==> config.mk <==
export PLATFORM = ihp-sg13g2
export DESIGN_NAME = sid_voice_arbiter
export DESIGN_NICKNAME = d
export VERILOG_FILES = /design/src/rtl/sid_voice_arbiter.sv
export SDC_FILE = /design/constraint.sdc
export NUM_CORES = 1
export LEC_CHECK = 0
export ABC_AREA = 1
export BUFFER_PORTS_ARGS = -buffer_cell sg13g2_buf_2
export CAP_MARGIN = 0
export CORE_MARGIN = 25
export CORE_UTILIZATION = 45
export DETAILED_ROUTE_END_ITERATION = 8
export PLACE_DENSITY = 0.74
export SYNTH_ARGS = -nofsm -noshare
export SYNTH_HDL_FRONTEND = slang
export SYNTH_SLANG_ARGS = --single-unit
export TNS_END_PERCENT = 5
==> constraint.sdc <==
create_clock -name clk -period 1.58 [get_ports clk]
set_input_delay 0.316 -clock clk [delete_from_list [all_inputs] [get_ports clk]]
set_output_delay 0.316 -clock clk [all_outputs]
set_load 0.02 [all_outputs]
==> src/rtl/sid_voice_arbiter.sv <==
// -----------------------------------------------------------------------------
// sid_voice_arbiter
//
// Shares one SID voice parameter bus between three requesters (drums, bass,
// fx). Priority is fixed: drums (index 0) are highest and fx (index 2) lowest.
// Each grant holds the gate high for at least MIN_GATE cycles. Before ownership
// can change, the gate is forced low for exactly REL_GAP cycles, so that the
// envelope releases cleanly and the handover does not click.
//
// Ports:
//   clk          system clock
//   rst_n        synchronous reset, active low
//   req[2:0]     request per requester, bit 0 = highest priority
//   req_freq     requester i frequency at [16i+15:16i]
//   req_attack   requester i attack/decay at [8i+7:8i]
//   req_sustain  requester i sustain/release at [8i+7:8i]
//   req_wave     requester i waveform byte at [8i+7:8i] (bit 0 ignored)
//   frequency    voice frequency (latched on grant)
//   attack       voice attack/decay (latched on grant)
//   sustain      voice sustain/release (latched on grant)
//   waveform     voice waveform, bit 0 = gate
//   grant        one-hot current owner, non-zero in GATE only
//   busy         high in GATE or RELEASE
//   preempt      one-cycle pulse when a higher-priority request forces release
// -----------------------------------------------------------------------------
module sid_voice_arbiter #(
    parameter int CNT_W    = 16,
    parameter int MIN_GATE = 1024,
    parameter int REL_GAP  = 256
) (
    input  logic        clk,
    input  logic        rst_n,
    input  logic [2:0]  req,
    input  logic [47:0] req_freq,
    input  logic [23:0] req_attack,
    input  logic [23:0] req_sustain,
    input  logic [23:0] req_wave,
    output logic [15:0] frequency,
    output logic [7:0]  attack,
    output logic [7:0]  sustain,
    output logic [7:0]  waveform,
    output logic [2:0]  grant,
    output logic        busy,
    output logic        preempt
);

    typedef enum logic [1:0] {
        IDLE    = 2'd0,
        GATE    = 2'd1,
        RELEASE = 2'd2
    } state_t;

    localparam logic [CNT_W-1:0] MIN_GATE_C = CNT_W'(MIN_GATE);
    localparam logic [CNT_W-1:0] REL_GAP_C  = CNT_W'(REL_GAP);
    localparam logic [CNT_W-1:0] CNT_ONE    = CNT_W'(1);

    state_t           state;
    logic [CNT_W-1:0] gate_cnt;
    logic [CNT_W-1:0] rel_cnt;

    // Lowest set request bit, isolated as a one-hot vector.
    logic [2:0] winner;
    assign winner = req & (~req + 3'd1);

    // Parameters of the arbitration winner.
    logic [15:0] sel_freq;
    logic [7:0]  sel_attack;
    logic [7:0]  sel_sustain;
    logic [7:0]  sel_wave;

    // NOTE: every output of a combinational block gets a default before the
    // case, so no path leaves it unassigned and no latch is inferred.
    always_comb begin
        sel_freq    = req_freq[15:0];
        sel_attack  = req_attack[7:0];
        sel_sustain = req_sustain[7:0];
        sel_wave    = req_wave[7:0];
        case (winner)
            3'b010: begin
                sel_freq    = req_freq[31:16];
                sel_attack  = req_attack[15:8];
                sel_sustain = req_sustain[15:8];
                sel_wave    = req_wave[15:8];
            end
            3'b100: begin
                sel_freq    = req_freq[47:32];
                sel_attack  = req_attack[23:16];
                sel_sustain = req_sustain[23:16];
                sel_wave    = req_wave[23:16];
            end
            default: ;
        endcase
    end

    // In GATE the grant register names the owner, so it doubles as the
    // owner mask. grant - 1 is the mask of every higher-priority index.
    logic owner_drop;
    logic higher_req;
    logic gate_done;
    logic arb_point;

    assign owner_drop = (req & grant) == 3'b000;
    assign higher_req = (req & (grant - 3'd1)) != 3'b000;
    assign gate_done  = gate_cnt >= MIN_GATE_C;
    assign arb_point  = (state == IDLE) ||
                        ((state == RELEASE) && (rel_cnt == REL_GAP_C));

    // NOTE: all state and registered outputs use non-blocking assignments so
    // that every register samples pre-edge values, whatever the update order.
    always_ff @(posedge clk) begin
        if (!rst_n) begin
            state     <= IDLE;
            gate_cnt  <= '0;
            rel_cnt   <= '0;
            frequency <= '0;
            attack    <= '0;
            sustain   <= '0;
            waveform  <= '0;
            grant     <= '0;
            busy      <= 1'b0;
            preempt   <= 1'b0;
        end else begin
            preempt <= 1'b0;

            if (arb_point && (req != 3'b000)) begin
                // New grant (also a retrigger of the previous owner): latch
                // the winner's parameters and raise the gate.
                state     <= GATE;
                grant     <= winner;
                busy      <= 1'b1;
                gate_cnt  <= CNT_ONE;
                rel_cnt   <= '0;
                frequency <= sel_freq;
                attack    <= sel_attack;
                sustain   <= sel_sustain;
                waveform  <= sel_wave | 8'h01;
            end else begin
                case (state)
                    IDLE: ;

                    GATE: begin
                        if (gate_done && (owner_drop || higher_req)) begin
                            // Parameters stay put so the release tail keeps
                            // the old pitch; only the gate bit drops.
                            state    <= RELEASE;
                            grant    <= 3'b000;
                            waveform <= waveform & 8'hFE;
                            rel_cnt  <= CNT_ONE;
                            preempt  <= higher_req;
                        end else if (gate_cnt != '1) begin
                            gate_cnt <= gate_cnt + CNT_ONE;
                        end
                    end

                    RELEASE: begin
                        if (rel_cnt == REL_GAP_C) begin
                            // Gap finished with no request pending.
                            state   <= IDLE;
                            busy    <= 1'b0;
                            rel_cnt <= '0;
                        end else begin
                            rel_cnt <= rel_cnt + CNT_ONE;
                        end
                    end

                    default: begin
                        state    <= IDLE;
                        grant    <= 3'b000;
                        busy     <= 1'b0;
                        waveform <= waveform & 8'hFE;
                    end
                endcase
            end
        end
    end

endmodule

==> flow_summary.json, run 1 <==
{
  "vias": 4305,
  "critPathKind": "flip-flop to flip-flop",
  "die_w_um": 180.1,
  "grt_max_degree": 17,
  "hold_path_class": "primary input to flip-flop",
  "worstSkewPairLatency_ns": 0.33,
  "fin_cells": 790,
  "route.antenna.remaining_nets": 0,
  "drt_iter0_drc": 272,
  "drv_fanout": 1,
  "min_path_cells": 3,
  "worst_path_most_repeated_cell": "nor3_2",
  "synth_top_flop_cell": "dfrbpq_1",
  "cp.required_ns": 1.78,
  "clockBufferDepth": 2,
  "max_slew_margin_pct": 90.53,
  "synth-warning-count": 1,
  "routabilityCongestion": 0.5937,
  "start_util_pct": 45.72,
  "cts_buffers": 17,
  "postLayoutCellArea_sq_um": 10470,
  "ys_types": 27,
  "worstPathArrival_ns": 1.68,
  "metal2_length_mm": 11.02,
  "wire_per_inst_um": 24.97,
  "min_period_over_period_pct": 93.75,
  "finalMaxSlewViolations": 0,
  "syn_inst": 494,
  "cellLeakagePower_nw": 447.3,
  "rsz0062_at_grt": "true",
  "fillerInstances": 873,
  "ys_ff_latch": 79,
  "grt_pass1_vias": 4362,
  "drtPass1Iterations": 4,
  "core_sq_um": 16660,
  "drv_cap": 0,
  "post-route-util_pct": 62.83,
  "reg2reg_depth": 9,
  "postSynthAreaPerCell_sq_um": 15.42,
  "post-route-drc-count": 0,
  "grt_overflow": 0,
  "grt_first_pass_wirelength_mm": 29.97,
  "fp.dieH_um": 180.1,
  "grt_use_total_pct": 8.114,
  "portBuffers": 166,
  "period_needed_ns": 1.481,
  "metal4_wirelength_um": 629,
  "setup_violations": 0,
  "antenna_found_initial": 0,
  "cp-start-kind": "flip-flop",
  "nWellTaps": 0,
  "max_freq_mhz": 675.1,
  "register_area_sq_um": 3870,
  "diodes": 0,
  "violations": "max-fanout violations",
  "dpl-instance-area_sq_um": 10040,
  "status": "finished with violations",
  "tightest_slew_ns": 0.2374,
  "rows": 34,
  "hold_violations": 0,
  "htreeDepth": 4,
  "final_nets": 916,
  "ys_seq_area_share_pct": 50.83,
  "cp-end-kind": "flip-flop",
  "cp_max_fo": 4,
  "crit_chain": "nand2_2, nor3_2, nand4_1, nor3_2, nand4_1, buf_2, nor3_2, nand3_1, a21oi_1",
  "peakVddDrop_mv": 8.153,
  "finalSetupTns_ns": 0,
  "drive_gt1_share_pct": 27.22,
  "tritoncts": "done",
  "cts_hold_buffers": 0,
  "root_buffer": "buf_4",
  "wl_mm": 19.72,
  "cts_sinks": 79,
  "crit_slowest_cell": "dfrbpq_1",
  "metal3_length_mm": 8.069,
  "dpl.hpwl_mm": 16.68,
  "dp_cells": 771,
  "top_layer_used": "Metal4",
  "slowest_delay_ns": 0.22,
  "areaGrowthSynthToFinish_pct": 37.43,
  "dieArea_sq_um": 32430,
  "post_synth_instance_area_sq_um": 7615,
  "finClkSkew_ns": 0.002890,
  "vias_per_cell": 5.449,
  "multi_input_area_sq_um": 3286,
  "ios": 170,
  "path_clk_slew_ns": 0.03,
  "power_density_nw_per_um2": 453.8
}
synthesized netlist by cell type (4+ instances only):
library cell | n | area (sq um)
a221oi_1 | 31 | 450.0
nor2b_1 | 38 | 344.7
buf_2 | 4 | 36.29
buf_1 | 29 | 210.5
nor2_1 | 42 | 304.8
nor4_1 | 4 | 43.55
inv_1 | 35 | 190.5
nand3_1 | 10 | 90.72
nor3_1 | 18 | 163.3
dfrbpq_1 | 79 | 3870
a22oi_1 | 20 | 217.0
a21o_1 | 11 | 139.7
nand2_1 | 49 | 355.6
nor3_2 | 5 | 81.65
o21ai_1 | 36 | 326.6
a21oi_1 | 64 | 580.6
metrics by stage:
step | hold slack [ns] | total power [mW] | worst slack (ns)
2_1_floorplan | 0.2617 | 3.192 | 0.1132
3_3_place_gp | 0.2769 | 3.485 | 0.09494
3_5_place_dp | 0.2818 | 3.504 | 0.03563
4_1_cts | 0.2021 | 4.782 | 0.07008
5_1_grt | 0.2048 | 4.929 | -0.08091
6_report | 0.2151 | 4.750 | 0.09873
critical path, delay by kind of cell (launching register included):
family                 cells  cell delay [ns]
AO/OA/AOI/OAI              1             0.10
buffers and inverters      1             0.13
AND/OR/NAND/NOR            7             0.91
flip-flops                 1             0.22
metal layers:
layer / up-vias / global-route usage, %
Metal1: 2309 / -
Metal2: 1898 / 21.48
Metal3: 98 / 11.98
Metal4: 0 / 0.08132
Metal5: - / 0
repair_timing:
item / in CTS / in global routing
setup buffers: 0 / 1
gates resized for setup: 0 / 5
setup endpoints to repair: 0 / 35
state kept, by name (all words and copies together), names as in the netlist:
signal and count:
attack 8, busy 1, frequency 16, gate_cnt 16
grant 3, preempt 1, rel_cnt 16, state 2
sustain 8, waveform 8
layout make-up:
| class | count | area share (%) |
|---|---|---|
| inverters | 36 | 1.907 |
| repair buffers | 234 | 20.44 |
| multi-input cells | 344 | 31.40 |
| flip-flops and latches | 79 | 36.98 |
| clock buffers | 17 | 3.745 |
| clock inverters | 1 | 0.05201 |
| tie cells | 79 | 5.478 |
power breakdown:
group          internal (mW)  total [mW]  switching (mW)
Sequential              2.84        2.88          0.0411
Combinational          0.274       0.603           0.329
Clock                  0.764        1.27           0.501
cells in the final DEF, fill, tap and decap left out, drive strengths merged, types with 4 or more instances in the layout:
cell / n
nor4: 4
tiehi: 79
nand2: 52
o21ai: 36
a21oi: 64
a22oi: 20
inv: 37
nor2: 42
a221oi: 31
dfrbpq: 79
buf: 251
nand3: 10
nor2b: 39
a21o: 11
nor3: 23
path summary, 6_finish.rpt:
| path | startpoint | to | slack (ns) |
|---|---|---|---|
| worst max-delay path | rel_cnt[1] | rel_cnt[15] | 0.1 |
| worst max register to register | rel_cnt[1] | rel_cnt[15] | 0.1 |
| worst min register to register | gate_cnt[6] | gate_cnt[6] | 0.29 |
| worst min-delay path | rst_n | gate_cnt[0] | 0.22 |
cell families (layout without fill, tap and decap cells):
logic type	count (synthesis)	count (layout)	share of synthesized area, %
AO/OA/AOI/OAI	162	162	22.51
XOR/XNOR	3	3	0.5719
buffers and inverters	70	288	6.029
flip-flops	79	79	50.83
other	1	79	0.09532
AND/OR/NAND/NOR	179	179	19.97
Power figures use the tool's default switching activity.
==> inputs of run 2 (changes only) <==
--- a/config.mk
+++ b/config.mk
@@ -11,6 +11,7 @@
 export CORE_MARGIN = 25
 export CORE_UTILIZATION = 45
 export DETAILED_ROUTE_END_ITERATION = 8
+export GPL_TIMING_DRIVEN = 0
 export PLACE_DENSITY = 0.74
 export SYNTH_ARGS = -nofsm -noshare
 export SYNTH_HDL_FRONTEND = slang
==> flow_summary.json, run 2 (synthesized netlist as in run 1, its figures left out) <==
{
  "final.setup.worst_slack_ns": -0.01710,
  "crit_buf_inv": 3,
  "hold_violations": 0,
  "routabilityCongestion": 0.5922,
  "path_clk_slew_ns": 0.03,
  "route.antenna.remaining_nets": 0,
  "setup_violations": 3,
  "power_frac_seq_pct": 60.0,
  "worstSkewPairLatency_ns": 0.33,
  "finClkSkew_ns": 0.004470,
  "cp_max_fo": 5,
  "wl_mm": 21.65,
  "min_period_over_period_pct": 101.1,
  "max_slew_margin_pct": 86.86,
  "tightest_slew_ns": 0.3295,
  "critPathKind": "flip-flop to flip-flop",
  "post-route-drc-count": 0,
  "drtPass1Iterations": 5,
  "cp-end-kind": "flip-flop",
  "root_buffer": "buf_4",
  "post-route-util_pct": 66.38,
  "areaGrowthSynthToFinish_pct": 45.20,
  "violations": "max-fanout violations, negative setup slack",
  "status": "finished with violations",
  "final_common_cell": "buf_2",
  "ios": 170,
  "grt_max_degree": 17,
  "path_delay_family": "simple AND/OR/NAND/NOR gates",
  "portBuffers": 164,
  "rsz0062_at_grt": "true",
  "htreeDepth": 4,
  "worstPathArrival_ns": 1.80,
  "clockBufferDepth": 2,
  "drive_gt1_share_pct": 29.57,
  "swShare_pct": 18.59,
  "power_density_nw_per_um2": 435.0,
  "cts_sinks": 79,
  "antenna_found_initial": 0,
  "grt_use_total_pct": 8.719,
  "dpl-instance-area_sq_um": 9901,
  "dieArea_sq_um": 32430,
  "max_freq_mhz": 626.1,
  "diodes": 0,
  "grt_pass1_vias": 4736,
  "wire_per_inst_um": 26.02,
  "grt_overflow": 0,
  "tritoncts": "done",
  "layout_common_cells": "buf_2, buf_1, tiehi, dfrbpq_1, a21oi_1",
  "fp.dieH_um": 180.1,
  "drv_cap": 0,
  "drt_iter0_drc": 307,
  "vias_per_cell": 5.519,
  "core_sq_um": 16660,
  "top_regs": "frequency x16, gate_cnt x16, rel_cnt x16",
  "worst_path_most_repeated_cell": "nor3_2",
  "cp-start-kind": "flip-flop",
  "cts_buffers": 17,
  "slowest_delay_ns": 0.20,
  "final_nets": 958,
  "clock_power_share_pct": 26.4,
  "internal-power_mw": 3.915,
  "crit_slowest_cell": "dfrbpq_2",
  "grt_first_pass_wirelength_mm": 32.28,
  "nWellTaps": 0,
  "postLayoutCellArea_sq_um": 11060,
  "drv_fanout": 1,
  "period_needed_ns": 1.597,
  "finalMaxSlewViolations": 0,
  "cellLeakagePower_nw": 420.2,
  "peakVddDrop_mv": 6.273,
  "cp.required_ns": 1.78,
  "die_w_um": 180.1,
  "power_switching_uw": 894.2,
  "dpl.hpwl_mm": 17.20,
  "combPwrFrac_pct": 13.6,
  "crit_chain": "buf_8, nand2_2, nor3_2, nand4_1, buf_2, nor3_2, nand4_1, buf_2, nor3_2, nand3_1, a21oi_1",
  "rows": 34,
  "start_util_pct": 45.72,
  "vias": 4592,
  "hold_path_class": "primary input to flip-flop"
}
-- run 2: cell count changes in the layout (fill, tap and decap cells not counted), sizes merged --
cell | before | now
buf | 251 | 293
-- run 2: metal layers --
metal	wire (um)	track usage (%)	vias up
Metal5	0	0	-
Metal4	1037	0.5286	0
Metal3	8815	12.68	140
Metal2	11800	22.89	2058
Metal1	-	-	2394
-- run 2: layout make-up --
class                      count  area [sq um]
buffer                        32         332.0
clock buffer                  17         391.9
clock inverter                 1         5.443
fill                         846          5599
inverter                      36         212.3
multi-input combinational    344          3346
sequential                    79          3883
tie                           79         573.4
timing repair buffer         244          2313
-- run 2: final timing paths --
| kind | start | cells past startpoint | slack [ns] | endpoint |
|---|---|---|---|---|
| setup / recovery | rel_cnt[0] | 11 | -0.02 | rel_cnt[15] |
| hold / removal | rst_n | 3 | 0.20 | frequency[9] |
| setup reg to reg | rel_cnt[0] | 11 | -0.02 | rel_cnt[15] |
| hold reg to reg | gate_cnt[6] | 2 | 0.28 | gate_cnt[6] |
-- run 2: repair_timing --
item                       4_1_cts  5_1_grt
setup buffers                   53       15
pin swaps                        8       19
setup endpoints to repair       67       65
hold buffers                     0        0
gates resized for setup         27       52
-- run 2: metrics by stage --
stage / cells / power [mW] / TNS [ns] / setup WS, ns / hold slack, ns
global route: 832 / 4.974 / -1.071 / -0.1255 / 0.2029
global placement: 736 / 3.448 / -8.566 / -0.2993 / 0.2749
CTS: 828 / 4.786 / -0.02005 / -0.02005 / 0.2081
finish: 832 / 4.810 / -0.03262 / -0.01710 / 0.2034
detailed placement: 768 / 3.489 / -25.22 / -0.7385 / 0.2768
floorplan: 572 / 3.192 / 0 / 0.1132 / 0.2617
-- run 2: tightest hold or removal path, cell delays in order --
cell and delay, ns:
buf_1 0.07, inv_1 0.07, a21oi_1 0.04
-- run 2: power by group through the flow --
stage	registers, mW	clock network (mW)	logic [mW]
after floorplan	2.96	0	0.232
after global placement	2.90	0	0.544
after detailed placement	2.91	0	0.579
after CTS	2.88	1.29	0.607
after global routing	2.89	1.37	0.714
final	2.88	1.27	0.656
==> inputs of run 3 (changes only) <==
--- a/config.mk
+++ b/config.mk
@@ -8,11 +8,13 @@
 export ABC_AREA = 1
 export BUFFER_PORTS_ARGS = -buffer_cell sg13g2_buf_2
 export CAP_MARGIN = 0
+export CELL_PAD_IN_SITES_DETAIL_PLACEMENT = 2
+export CELL_PAD_IN_SITES_GLOBAL_PLACEMENT = 2
 export CORE_MARGIN = 25
-export CORE_UTILIZATION = 45
+export CORE_UTILIZATION = 31
 export DETAILED_ROUTE_END_ITERATION = 8
 export GPL_TIMING_DRIVEN = 0
-export PLACE_DENSITY = 0.74
+export PLACE_DENSITY_LB_ADDON = 0.1
 export SYNTH_ARGS = -nofsm -noshare
 export SYNTH_HDL_FRONTEND = slang
 export SYNTH_SLANG_ARGS = --single-unit
==> flow_summary.json, run 3 (synthesized netlist as in run 1, its figures left out) <==
{
  "status": "finished with violations",
  "violations": "max-fanout violations, negative setup slack",
  "start_util_pct": 31.50,
  "fillerInstances": 1618,
  "metal3_length_mm": 10.51,
  "top_regs": "frequency x16, gate_cnt x16, rel_cnt x16",
  "die_w_um": 206.7,
  "min_period_over_period_pct": 101.7,
  "worst_path_most_repeated_cell": "nor3_2",
  "rows": 41,
  "multi_input_area_sq_um": 3357,
  "final_nets": 955,
  "ios": 170,
  "power_density_nw_per_um2": 505.4,
  "vias_per_cell": 5.521,
  "wl_mm": 26.35,
  "drv_cap": 0,
  "metal2_length_mm": 15.35,
  "cellLeakagePower_nw": 848.0,
  "dp_cells": 768,
  "rsz0062_at_grt": "true",
  "crit_chain": "nand2_2, nor3_2, nand4_1, buf_2, nor3_2, nand4_1, buf_4, nor3_2, nand3_1, a21oi_1",
  "final.setup.worst_slack_ns": -0.02666,
  "register_area_sq_um": 3879,
  "areaGrowthSynthToFinish_pct": 49.58,
  "peakVddDrop_mv": 8.520,
  "clockBufferDepth": 2,
  "grt_first_pass_wirelength_mm": 38.33,
  "worstSkewPairLatency_ns": 0.30,
  "tritoncts": "done",
  "hold_violations": 0,
  "htreeDepth": 4,
  "crit_slowest_cell": "dfrbpq_2",
  "period_needed_ns": 1.607,
  "worstPathArrival_ns": 1.78,
  "fin_cells": 829,
  "metal4_wirelength_um": 489,
  "finClkSkew_ns": 0.003947,
  "cp_max_fo": 4,
  "cts_buffers": 17,
  "dpl.hpwl_mm": 20.62,
  "worst-path-stages": 10,
  "cp-start-kind": "flip-flop",
  "root_buffer": "buf_8",
  "path_delay_family": "simple AND/OR/NAND/NOR gates",
  "post-route-drc-count": 0,
  "nWellTaps": 0,
  "diodes": 0,
  "path_clk_slew_ns": 0.03,
  "portBuffers": 164,
  "dieArea_sq_um": 42740,
  "routabilityCongestion": 0.6172,
  "max_slew_margin_pct": 88.09,
  "vias": 4577,
  "drtPass1Iterations": 4,
  "drv_fanout": 1,
  "cts_hold_buffers": 0,
  "antenna_found_initial": 0,
  "grt_use_total_pct": 8.258,
  "critPathKind": "flip-flop to flip-flop",
  "route.antenna.remaining_nets": 0,
  "final_common_cell": "buf_2",
  "grt_pass1_vias": 5046,
  "core_sq_um": 24180,
  "fp.dieH_um": 206.7,
  "wire_per_inst_um": 31.79,
  "post-route-util_pct": 47.11,
  "setup_violations": 1,
  "grt_overflow": 0,
  "min_path_cells": 3,
  "reg2reg_depth": 10,
  "cp.required_ns": 1.75,
  "layout_common_cells": "buf_2, buf_1, tiehi, dfrbpq_1, a21oi_1",
  "crit_buf_inv": 2,
  "drive_gt1_share_pct": 28.59,
  "hold_path_class": "primary input to flip-flop",
  "drt_iter0_drc": 250,
  "finalMaxSlewViolations": 0,
  "slowest_delay_ns": 0.20,
  "grt_max_degree": 17,
  "max_freq_mhz": 622.4,
  "cp-end-kind": "flip-flop",
  "tightest_slew_ns": 0.2986,
  "cts_sinks": 79
}
-- run 3: cell types whose count changed in the layout (fill, tap and decap cells not counted), moves of 2 or more --
cell      delta
buf_8       -23
buf_16      +18
buf_2        -8
buf_4        +7
buf_1        +3
dfrbpq_1     +2
dfrbpq_2     -2
inv_4        -2
-- run 3: report_power, final --
part           internal [mW]  switching (mW)
clock                   1.52           0.662
sequential              2.85          0.0439
combinational          0.316           0.372
total                   4.68            1.08
-- run 3: tightest hold or removal path, cell delays in order --
cell,delay [ns]
buf_2,0.05
a221oi_1,0.07
a21oi_1,0.07
-- run 3: repair_timing --
| action | CTS | global route |
|---|---|---|
| gates resized for setup | 42 | 27 |
| endpoints found under the setup margin | 70 | 65 |
| pin swaps | 10 | 14 |
| setup buffers | 26 | 25 |
-- run 3: path summary, 6_finish.rpt --
check	start	end	slack, ns
hold reg to reg	frequency[13]	frequency[13]	0.30
setup reg to reg	rel_cnt[1]	rel_cnt[15]	-0.03
hold / removal	req_wave[11]	waveform[3]	0.26
setup / recovery	rel_cnt[1]	rel_cnt[15]	-0.03
-- run 3: layout make-up --
| cell class | count | area share, % |
|---|---|---|
| clock inverter | 1 | 0.04779 |
| tie | 79 | 5.033 |
| clock buffer | 17 | 6.579 |
| sequential | 79 | 34.06 |
| buffer | 33 | 2.963 |
| timing repair buffer | 240 | 19.97 |
| inverter | 36 | 1.880 |
| multi-input combinational | 344 | 29.47 |
-- run 3: stage by stage --
step | setup slack [ns] | hold slack (ns) | total power [mW] | area [sq um] | TNS (ns)
6_report | -0.02666 | 0.2638 | 5.757 | 11390 | -0.02666
5_1_grt | -0.1453 | 0.2395 | 5.964 | 11390 | -4.683
4_1_cts | -0.01158 | 0.2354 | 5.762 | 11060 | -0.01664
3_5_place_dp | -0.8188 | 0.2864 | 3.517 | 9901 | -29.63
3_3_place_gp | -0.4123 | 0.2728 | 3.471 | 9669 | -14.85
2_1_floorplan | 0.1132 | 0.2617 | 3.192 | 8181 | 0
-- run 3: metal layers --
layer   global-route usage (%)  share of wire (%)  vias up
Metal5                       0                  0        -
Metal2                   22.42                 58     2129
Metal4                       0                1.9        0
Metal1                       -                  -     2395
Metal3                   11.79                 40       53
